`config.mk`:
```
export PLATFORM = asap7
export DESIGN_NAME = dram_arbiter
export DESIGN_NICKNAME = d
export VERILOG_FILES = /design/src/rtl/dram_arbiter_pkg.sv /design/src/rtl/dram_tag_fifo.sv /design/src/rtl/dram_arbiter.sv
export SDC_FILE = /design/constraint.sdc
export NUM_CORES = 2
export LEC_CHECK = 0
export BUFFER_PORTS_ARGS = -buffer_cell BUFx4_ASAP7_75t_R
export CAP_MARGIN = 5
export CORE_MARGIN = 0.5
export CORE_UTILIZATION = 62
export CORNER = BC
export DETAILED_ROUTE_END_ITERATION = 8
export PLACE_DENSITY_LB_ADDON = 0.3
export SLEW_MARGIN = 30
export SYNTH_ARGS = -nofsm -noshare
export SYNTH_HDL_FRONTEND = slang
export SYNTH_SLANG_ARGS = --single-unit
```
`constraint.sdc`:
```
# times in ps, capacitances in fF
create_clock -name clk_dram_ctrl -period 1020 [get_ports clk_dram_ctrl]
set_clock_uncertainty 20 [all_clocks]
set_input_delay 204 -clock clk_dram_ctrl [delete_from_list [all_inputs] [get_ports clk_dram_ctrl]]
set_output_delay 204 -clock clk_dram_ctrl [all_outputs]
set_load 2 [all_outputs]
```
`src/rtl/dram_arbiter_pkg.sv`:
```
// Shared types and helpers for the DRAM request arbiter: tag layout,
// arbitration mode constants and the rotating find-first search.
package dram_arbiter_pkg;

  localparam int ARB_RR    = 0;
  localparam int ARB_FIXED = 1;

  localparam int TAG_CH_W   = 3;
  localparam int TAG_ADDR_W = 64;
  localparam int TAG_META_W = 64;

  // Fields sized for the widest supported configuration; unused upper bits stay zero.
  typedef struct packed {
    logic [TAG_CH_W-1:0]   ch;
    logic                  we;
    logic [TAG_ADDR_W-1:0] addr;
    logic [TAG_META_W-1:0] meta;
  } tag_t;

  // Returns {found, index} of the first set bit at or after start, wrapping at n.
  function automatic logic [3:0] find_first_rr(input logic [7:0] elig,
                                               input logic [2:0] start,
                                               input int n);
    logic [3:0] res;
    int idx;
    res = '0;
    for (int k = 7; k >= 0; k--) begin
      idx = int'(start) + k;
      if (idx >= n) idx = idx - n;
      if (k < n && elig[idx[2:0]]) res = {1'b1, idx[2:0]};
    end
    return res;
  endfunction

endpackage

```
`src/rtl/dram_tag_fifo.sv`:
```
// In-order tag FIFO: first-word fall-through read, registered full/empty
// derived from the occupancy counter.
module dram_tag_fifo #(
  parameter int WIDTH = 8,
  parameter int DEPTH = 4
) (
  input  logic                     clk,
  input  logic                     rst_n,
  input  logic                     push,
  input  logic [WIDTH-1:0]         din,
  input  logic                     pop,
  output logic [WIDTH-1:0]         dout,
  output logic                     full,
  output logic                     empty,
  output logic [$clog2(DEPTH):0]   count
);

  localparam int AW = (DEPTH > 1) ? $clog2(DEPTH) : 1;
  localparam int CW = $clog2(DEPTH) + 1;

  logic [WIDTH-1:0] mem [DEPTH];
  logic [AW-1:0]    wr_ptr;
  logic [AW-1:0]    rd_ptr;
  logic             do_push;
  logic             do_pop;

  // A pop while full does not free a slot for a same-cycle push.
  assign do_push = push && !full;
  assign do_pop  = pop && !empty;
  assign full    = (count == CW'(DEPTH));
  assign empty   = (count == '0);
  assign dout    = mem[rd_ptr];

  always_ff @(posedge clk) begin
    if (do_push) mem[wr_ptr] <= din;
  end

  always_ff @(posedge clk or negedge rst_n) begin
    if (!rst_n) begin
      wr_ptr <= '0;
      rd_ptr <= '0;
      count  <= '0;
    end else begin
      if (do_push) wr_ptr <= wr_ptr + 1'b1;
      if (do_pop)  rd_ptr <= rd_ptr + 1'b1;
      case ({do_push, do_pop})
        2'b10:   count <= count + 1'b1;
        2'b01:   count <= count - 1'b1;
        default: count <= count;
      endcase
    end
  end

endmodule

```
`src/rtl/dram_arbiter.sv`:
```
// Multi-channel arbiter in front of the UberDDR3 user port: credit-gated
// grant, in-order tag tracking and read-completion routing.
module dram_arbiter
  import dram_arbiter_pkg::*;
#(
  parameter int NUM_CH      = 4,
  parameter int ADDR_W      = 24,
  parameter int DATA_W      = 128,
  parameter int META_W      = 16,
  parameter int TAG_DEPTH   = 64,
  parameter int RSP_CREDITS = 16,
  parameter int ARB_MODE    = 0
) (
  input  logic                        clk_dram_ctrl,
  input  logic                        rst_dram_ctrl_n,
  input  logic [NUM_CH-1:0]           req_valid,
  output logic [NUM_CH-1:0]           req_ready,
  input  logic [NUM_CH-1:0]           req_we,
  input  logic [NUM_CH*ADDR_W-1:0]    req_addr,
  input  logic [NUM_CH*DATA_W-1:0]    req_wdata,
  input  logic [NUM_CH*META_W-1:0]    req_meta,
  output logic [NUM_CH-1:0]           rsp_valid,
  output logic [DATA_W-1:0]           rsp_data,
  output logic [ADDR_W-1:0]           rsp_addr,
  output logic [META_W-1:0]           rsp_meta,
  input  logic [NUM_CH-1:0]           rsp_credit_return,
  output logic [ADDR_W-1:0]           memrequest_addr,
  output logic                        memrequest_en,
  output logic [DATA_W-1:0]           memrequest_write_data,
  output logic                        memrequest_write_enable,
  input  logic [DATA_W-1:0]           memrequest_resp_data,
  input  logic                        memrequest_complete,
  input  logic                        memrequest_busy,
  output logic [$clog2(TAG_DEPTH):0]  outstanding,
  output logic                        idle
);

  localparam int CH_W  = (NUM_CH > 1) ? $clog2(NUM_CH) : 1;
  localparam int TAG_W = CH_W + 1 + ADDR_W + META_W;
  localparam logic [7:0] CREDIT_MAX = 8'(RSP_CREDITS);

  logic [7:0]        credit      [NUM_CH];
  logic [7:0]        credit_next [NUM_CH];
  logic [NUM_CH-1:0] elig;
  logic [NUM_CH-1:0] rd_take;
  logic [NUM_CH-1:0] overflow;
  logic [CH_W-1:0]   rr;
  logic [3:0]        pick;
  logic [CH_W-1:0]   grant;
  logic              issue;
  logic              complete;
  logic              fifo_full;
  logic              fifo_empty;
  logic [TAG_W-1:0]  push_tag;
  logic [TAG_W-1:0]  head_raw;
  tag_t              head;
  logic              unused_head;

  always_comb begin
    for (int i = 0; i < NUM_CH; i++) begin
      elig[i] = req_valid[i] && (req_we[i] || credit[i] != '0);
    end
  end

  assign pick  = find_first_rr(8'(elig), (ARB_MODE == ARB_FIXED) ? 3'd0 : 3'(rr), NUM_CH);
  assign grant = CH_W'(pick[2:0]);

  // Outputs are held quiet while reset is asserted even though state is already cleared.
  assign issue         = rst_dram_ctrl_n && pick[3] && !memrequest_busy && !fifo_full;
  assign memrequest_en = issue;
  assign req_ready     = issue ? (NUM_CH'(1) << grant) : '0;

  assign memrequest_addr         = req_addr[grant*ADDR_W +: ADDR_W];
  assign memrequest_write_data   = req_wdata[grant*DATA_W +: DATA_W];
  assign memrequest_write_enable = req_we[grant];

  assign push_tag = {grant, req_we[grant], req_addr[grant*ADDR_W +: ADDR_W],
                     req_meta[grant*META_W +: META_W]};
  assign complete = memrequest_complete && !fifo_empty;

  dram_tag_fifo #(
    .WIDTH (TAG_W),
    .DEPTH (TAG_DEPTH)
  ) u_tag_fifo (
    .clk   (clk_dram_ctrl),
    .rst_n (rst_dram_ctrl_n),
    .push  (issue),
    .din   (push_tag),
    .pop   (complete),
    .dout  (head_raw),
    .full  (fifo_full),
    .empty (fifo_empty),
    .count (outstanding)
  );

  always_comb begin
    head = '0;
    head.meta[META_W-1:0] = head_raw[META_W-1:0];
    head.addr[ADDR_W-1:0] = head_raw[META_W +: ADDR_W];
    head.we               = head_raw[META_W + ADDR_W];
    head.ch[CH_W-1:0]     = head_raw[META_W + ADDR_W + 1 +: CH_W];
  end
  assign unused_head = ^head;

  assign rsp_valid = (rst_dram_ctrl_n && complete && !head.we) ? (NUM_CH'(1) << head.ch) : '0;
  assign rsp_data  = memrequest_resp_data;
  assign rsp_addr  = head.addr[ADDR_W-1:0];
  assign rsp_meta  = head.meta[META_W-1:0];
  assign idle      = (outstanding == '0) && (req_valid == '0);

  // A same-cycle read issue and credit return cancel; returns beyond the cap are dropped.
  always_comb begin
    for (int i = 0; i < NUM_CH; i++) begin
      rd_take[i]     = issue && !req_we[i] && (grant == CH_W'(i));
      credit_next[i] = credit[i];
      overflow[i]    = 1'b0;
      if (rsp_credit_return[i] && !rd_take[i]) begin
        if (credit[i] < CREDIT_MAX) credit_next[i] = credit[i] + 8'd1;
        else                        overflow[i]    = 1'b1;
      end else if (rd_take[i] && !rsp_credit_return[i]) begin
        credit_next[i] = credit[i] - 8'd1;
      end
    end
  end

  always_ff @(posedge clk_dram_ctrl or negedge rst_dram_ctrl_n) begin
    if (!rst_dram_ctrl_n) begin
      rr <= '0;
      for (int i = 0; i < NUM_CH; i++) credit[i] <= CREDIT_MAX;
    end else begin
      if (issue) rr <= (grant == CH_W'(NUM_CH - 1)) ? '0 : grant + 1'b1;
      for (int i = 0; i < NUM_CH; i++) credit[i] <= credit_next[i];
    end
  end

  a_complete_not_empty: assert property (@(posedge clk_dram_ctrl) disable iff (!rst_dram_ctrl_n)
    memrequest_complete |-> !fifo_empty);
  a_credit_no_overflow: assert property (@(posedge clk_dram_ctrl) disable iff (!rst_dram_ctrl_n)
    overflow == '0);

endmodule
```
Yosys cells after proc, flatten, opt, wreduce, memory -nomap -nowiden
Memories as Yosys holds them, arrays and structs flattened.
Index checks and enable logic that the tools add are counted.
{"block": "word_totals", "inputBits": 816, "elab_cells": 159, "ramBits": 2752, "memories": 1, "output_inout_bits": 338, "register_bits": 53}
{"block": "op_classes", "n_lt_le_gt_ge": 13, "reduce_logical": 65, "n_eq_ne": 10, "shifts": 5, "add_sub_neg": 20, "mul": 1, "mux": 36}
{"memory": "u_tag_fifo.mem", "depth": 64, "width": 43, "read_ports": 1, "rd_ports_with_merged_regs": 0, "wr": 1, "line": "dram_tag_fifo.sv:21", "source": "logic [WIDTH-1:0] mem [DEPTH];"}
{"op": "$shiftx A512 B10 Y128", "count": 1}
{"op": "$mux W8", "count": 12}
{"op": "$shiftx A96 B8 Y24", "count": 1}
{"op": "$shiftx A64 B7 Y16", "count": 1}
{"op": "$add A8 B1 Y8 const B", "count": 4}
{"op": "$lt A8 B5 Y1 const B", "count": 4}
{"op": "$reduce_bool A8 Y1", "count": 4}
{"op": "$sub A8 B1 Y8 const B", "count": 4}
{"op": "$logic_and A1 B1 Y1", "count": 29}
{"op": "$mux W4", "count": 6}
{"op": "$logic_not A1 Y1", "count": 16}
{"op": "$lt A3 B4 Y1 const B", "count": 4}
{"op": "$pmux W7 S2", "count": 1}
{"op": "$add A6 B1 Y6 const B", "count": 2}
{"op": "$bmux W1 S3", "count": 4}
{"op": "$mux W3", "count": 4}
{"op": "$reduce_bool A2 Y1", "count": 5}
{"op": "$ge A3 B3 Y1 const B", "count": 3}
{"op": "$sub A3 B3 Y3 const B", "count": 3}
{"op": "$ne A2 B1 Y1 const B", "count": 4}
{"op": "$reduce_and A2 Y1", "count": 4}
{"op": "$shl A1 B2 Y4 const A", "count": 2}
{"op": "$add A7 B1 Y7 const B", "count": 1}
{"op": "$eq A7 B7 Y1 const B", "count": 1}
{"op": "other kinds (17)", "count": 30}

Longest topological paths before layout
{"block": "depth", "word_depth": 18, "ltp_mapped": 16, "ltp_nobuf": 13}

Hierarchy
A second synthesis with hierarchy kept.
{"block": "hier_totals", "cells_unflattened": 15661, "area_unflattened_um2": 1999.647}
{"module": "dram_tag_fifo", "seq_area_each_um2": 809.686, "instances": 1, "area_each_um2": 1855.159, "cells_each": 14258}
{"module": "dram_arbiter", "seq_area_each_um2": 12.889, "instances": 1, "area_each_um2": 144.488, "cells_each": 1403}

Worst setup path before layout
No wires, ideal clock.
{"block": "synth_timing", "path_kind": "in2out", "start": "in req_we[0]", "end": "out memrequest_addr[16]", "arrival_ps": 446.0, "stages": 11, "slack_ps": 350.0, "t_required_ps": 796.0, "n_path_buf": 5, "cell_sequence": "OR5x1 -> AO33x2 -> AOI21x1 -> BUFx4f -> BUFx4f -> AND3x1 -> AO21x1 -> OA21x2 -> BUFx3 -> BUFx3 -> BUFx2"}
{"block": "synth_via", "elab_chain_cells": 10, "elab_cells_between_ends": 16, "classes_between": "mul (1); shift (1); mux (12); reduce/logical (2)"}
{"item": "start, declared", "line": "dram_arbiter.sv:18", "source": "input logic [NUM_CH-1:0] req_we,"}
{"item": "$logic_or A1 B1 Y1 (*)", "line": "dram_arbiter.sv:61", "source": "elig[i] = req_valid[i] && (req_we[i] || credit[i] != '0);"}
{"item": "$logic_and A1 B1 Y1 (*)", "line": "dram_arbiter.sv:61"}
{"item": "$bmux W1 S3", "line": "dram_arbiter_pkg.sv:30", "source": "if (k < n && elig[idx[2:0]]) res = {1'b1, idx[2:0]};"}
{"item": "$mux W1 (implied by the code)", "line": "dram_arbiter_pkg.sv:30"}
{"item": "$mux W4 (3 in series)", "line": "dram_arbiter_pkg.sv:30"}
{"item": "$mux W4 (*)", "line": "dram_arbiter_pkg.sv:30"}
{"item": "$mul A2 B2 Y4 (*)"}
{"item": "$shiftx A96 B8 Y24 (*)"}
{"item": "end, declared", "line": "dram_arbiter.sv:27", "source": "output logic [ADDR_W-1:0] memrequest_addr,"}
Mark *: on every way between the ends. The rest lies on a longest branch, timed or not. The select of a mux whose other input is x is not followed.

Final worst setup path
{"block": "layout_timing", "start": "reg u_tag_fifo.rd_ptr[1]", "end": "out rsp_addr[13]"}
{"block": "layout_via", "elab_chain_cells": 1}
{"item": "start, declared", "line": "dram_tag_fifo.sv:23", "source": "logic [AW-1:0] rd_ptr;"}
{"item": "start signal, assigned", "line": "dram_tag_fifo.sv:45", "source": "if (do_pop) rd_ptr <= rd_ptr + 1'b1;"}
{"item": "$mem_v2 Z64 W43"}
{"item": "end, declared", "line": "dram_arbiter.sv:24", "source": "output logic [ADDR_W-1:0] rsp_addr,"}
No other way between the ends.

==> results.yml <==
run_status:
  status: "finished with violations"
  failed_checks: "max-slew violations"
global_route:
  grt_pass1_vias: 125903
  grt_busiest_layer: "M2"
  grt_pass1_wl_um: 81900
  grt_max_degree: 206
  grtUsageTotal_pct: 19.9
  grt_overflow: 0
  grt_util_m4_pct: 8.04
  grtUsagem3_pct: 39.9
  use_m2_pct: 43.4
yosys:
  syn_area_per_cell_um2: 0.122
  netlist.area_leader.share_pct: 39.6
  postSynthCellCount: 16599
  synth-seq-cells: 2805
  ys_types: 39
  yosys.area.top_type: "DFFHQNx1"
  yosysMostFrequentCell: "AO21x1"
  syn_area_um2: 2030
  synth_top_cells_by_count: "AO21x1 (3188), DFFHQNx1 (2752), NOR2x1 (2200)"
  synth_seq_area_share_pct: 40.5
  synth-async-reset-ratio_pct: 1.89
  yosysWarnings: 1
  ys.flop_type: "DFFHQNx1"
  yosys-top-cells-area: "DFFHQNx1 (40%), AO21x1 (14%), NOR2x1 (9.5%), BUFx2 (6.2%), OA211x2 (5.7%)"
routing:
  via_per_inst: 8.94
  post-route-drc-count: 0
  wirelength_um: 58900
  vias: 151014
  wire_per_inst_um: 3.48
  drtAntennaViolNets: 0
  drt_iter0_markers: 4408
  dr.pass1.iters: 6
power:
  swShare_pct: 34.7
  p_int_w: 0.0149
  cellPowerDensity_nw_per_um2: 10700
  p_comb_share_pct: 47.5
  pwr-share-seq_pct: 35.6
  pwr-share-clk_pct: 16.9
  leakage_nw: 1420
  switchingPower_w: 0.00788
  ir_drop_mv: 4.30
timing:
  final_max_slew_viol_count: 19
  period_share_pct: 91.2
  max_freq_ghz: 1.08
  finalHoldViolCount: 0
  final.setup.tns_ps: 0
  worst-slew-pin-transition_ps: 353
  fin_crit_ps: 930
  rsz0062_at_grt: "no"
  setup_viol: 0
  fin_ws_ps: 90.3
  max_slew_margin_pct: -10.5
flow_run:
  cap_violations: 0
clock_tree:
  htreeDepth: 4
  cts_sinks: 2805
  cts-root-buf: "BUFx16f"
  cts_tree: "built"
  clk_pin_slew_ps: 14
  cts_resized: 0
  hold_buffers: 0
  clk_latency_ps: 101
  cts_buffer_depth: 4
  post-cts-setup-buffers: 0
  cts_made_buffers: 146
floorplan:
  core-area_um2: 3250
  die_h_um: 58.2
  initial_core_util_pct: 62.3
  die_x_um: 58.2
  die_area_um2: 3390
  num_io_pins: 1154
  num_rows: 211
cells_and_area:
  drive_gt1_share_pct: 26.1
  diodes: 0
  final-seq-area_um2: 823
  fillers: 16770
  nets: 16983
  syn_to_final_growth_pct: 5.03
  utilization_pct: 65.5
  multi_input_area_um2: 1030
place:
  io_buffers: 897
  pre_cts_slack_ps: 215
  gp_congestion: 0.743
  hpwl_um: 38400
worst_setup_path:
  crit_fanout: 90
  crit_chain: "BUFx24 > BUFx16f > BUFx16f > BUFx3 > BUFx6f > OA211x2 > OR3x1 > AND3x1 > AO21x1 > OA211x2 > AO21x1 > BUFx4"
  required_ps: 796
  critPathArrivalTime_ps: 706
  crit_slowest_cell: "OA211x2"
  path_class: "reg -> out"
  reg2regPathDepth: 12
  slowest_delay_ps: 74
  worst_setup_path_end_kind: "output port"
  startpoint_type: "flip-flop"
hold_path:
  hold_class: "reg -> reg"
  whs_path_depth: 1
==> power groups by stage <==
stage               registers, W  logic [W]  clock network, W
floorplan                0.00815    0.00921                 0
global placement         0.00824     0.0104                 0
detailed placement       0.00825     0.0105                 0
CTS                      0.00810     0.0105           0.00383
global route             0.00817     0.0111           0.00394
finish                   0.00810     0.0108           0.00385
==> registers in the layout, summed over array words and instances, names as in the netlist <==
| signal | cells |
|---|---|
| credit | 32 |
| rr | 2 |
| u_tag_fifo.count | 7 |
| u_tag_fifo.mem | 2752 |
| u_tag_fifo.rd_ptr | 6 |
| u_tag_fifo.wr_ptr | 6 |
==> layout make-up <==
class	count	area share, %
Tie cell	53	0.109
Clock buffer	230	3.73
Inverter	946	1.95
Sequential cell	2805	38.6
Multi-Input combinational cell	10999	48.3
Timing Repair Buffer	1207	6.30
Tap cell	635	0.869
Clock inverter	25	0.142
==> through the flow <==
| step | power, W | hold slack [ps] | area, um^2 | std cells |
|---|---|---|---|---|
| after floorplan | 0.0174 | 14.9 | 2030 | 16651 |
| after CTS | 0.0225 | 17.5 | 2120 | 16862 |
| final | 0.0227 | 17.3 | 2130 | 16900 |
| after detailed placement | 0.0187 | 17.1 | 2040 | 16607 |
| after global routing | 0.0232 | 18.5 | 2130 | 16900 |
| after global placement | 0.0187 | 16.2 | 2030 | 16601 |
==> metal layers <==
| metal | share of wire [%] | routed length, um |
|---|---|---|
| M2 | 30 | 17700 |
| M3 | 47 | 27700 |
| M4 | 18 | 10300 |
| M5 | 5.1 | 3020 |
| M6 | 0.37 | 216 |
| M7 | 0.0017 | 1 |
==> critical path: cells and delay by family, from the launching register on <==
family,cells,cell delay [ps]
flops,1,64
compound gates,4,145
buf+inv,6,212
simple gates,2,37
==> cell families after synthesis <==
group                    share of synthesized area (%)
adder cells (fa/ha/maj)                         0.0906
AND/OR/NAND/NOR                                   23.4
AO/OA/AOI/OAI                                     26.8
XOR/XNOR                                         0.318
flip-flops                                        40.5
buffers and inverters                             8.78
other                                          0.00216
==> path summary, 6_finish.rpt <==
| check | end | slack, ps | from |
|---|---|---|---|
| max | rsp_addr[13] | 90 | u_tag_fifo.rd_ptr[1] |
| max reg2reg | credit[5] | 420 | credit[26] |
| min reg2reg | credit[7] | 17 | credit[7] |
| min in group asynchronous | u_tag_fifo.wr_ptr[2] | 94 | rst_dram_ctrl_n |
| max in group asynchronous | credit[28] | 769 | rst_dram_ctrl_n |
| min | credit[7] | 17 | credit[7] |
==> layout by cell type, fill, tap and decap left out, types with 91 or more instances in the layout <==
cell	netlist	final
AND2x2	602	602
AND3x1	585	580
AO21x1	3188	3188
AO221x1	170	170
BUFx24	0	150
BUFx3	125	175
BUFx4	0	897
BUFx6f	0	91
DFFHQNx1	2752	2752
INVx1	946	940
NAND2x1	1306	1294
NOR2x1	2200	2199
OA211x2	998	998
OA21x2	1001	1001
OAI21x1	127	127
OR2x2	110	110
OR3x1	558	555
Note: power is estimated with default switching activity, not from simulation.
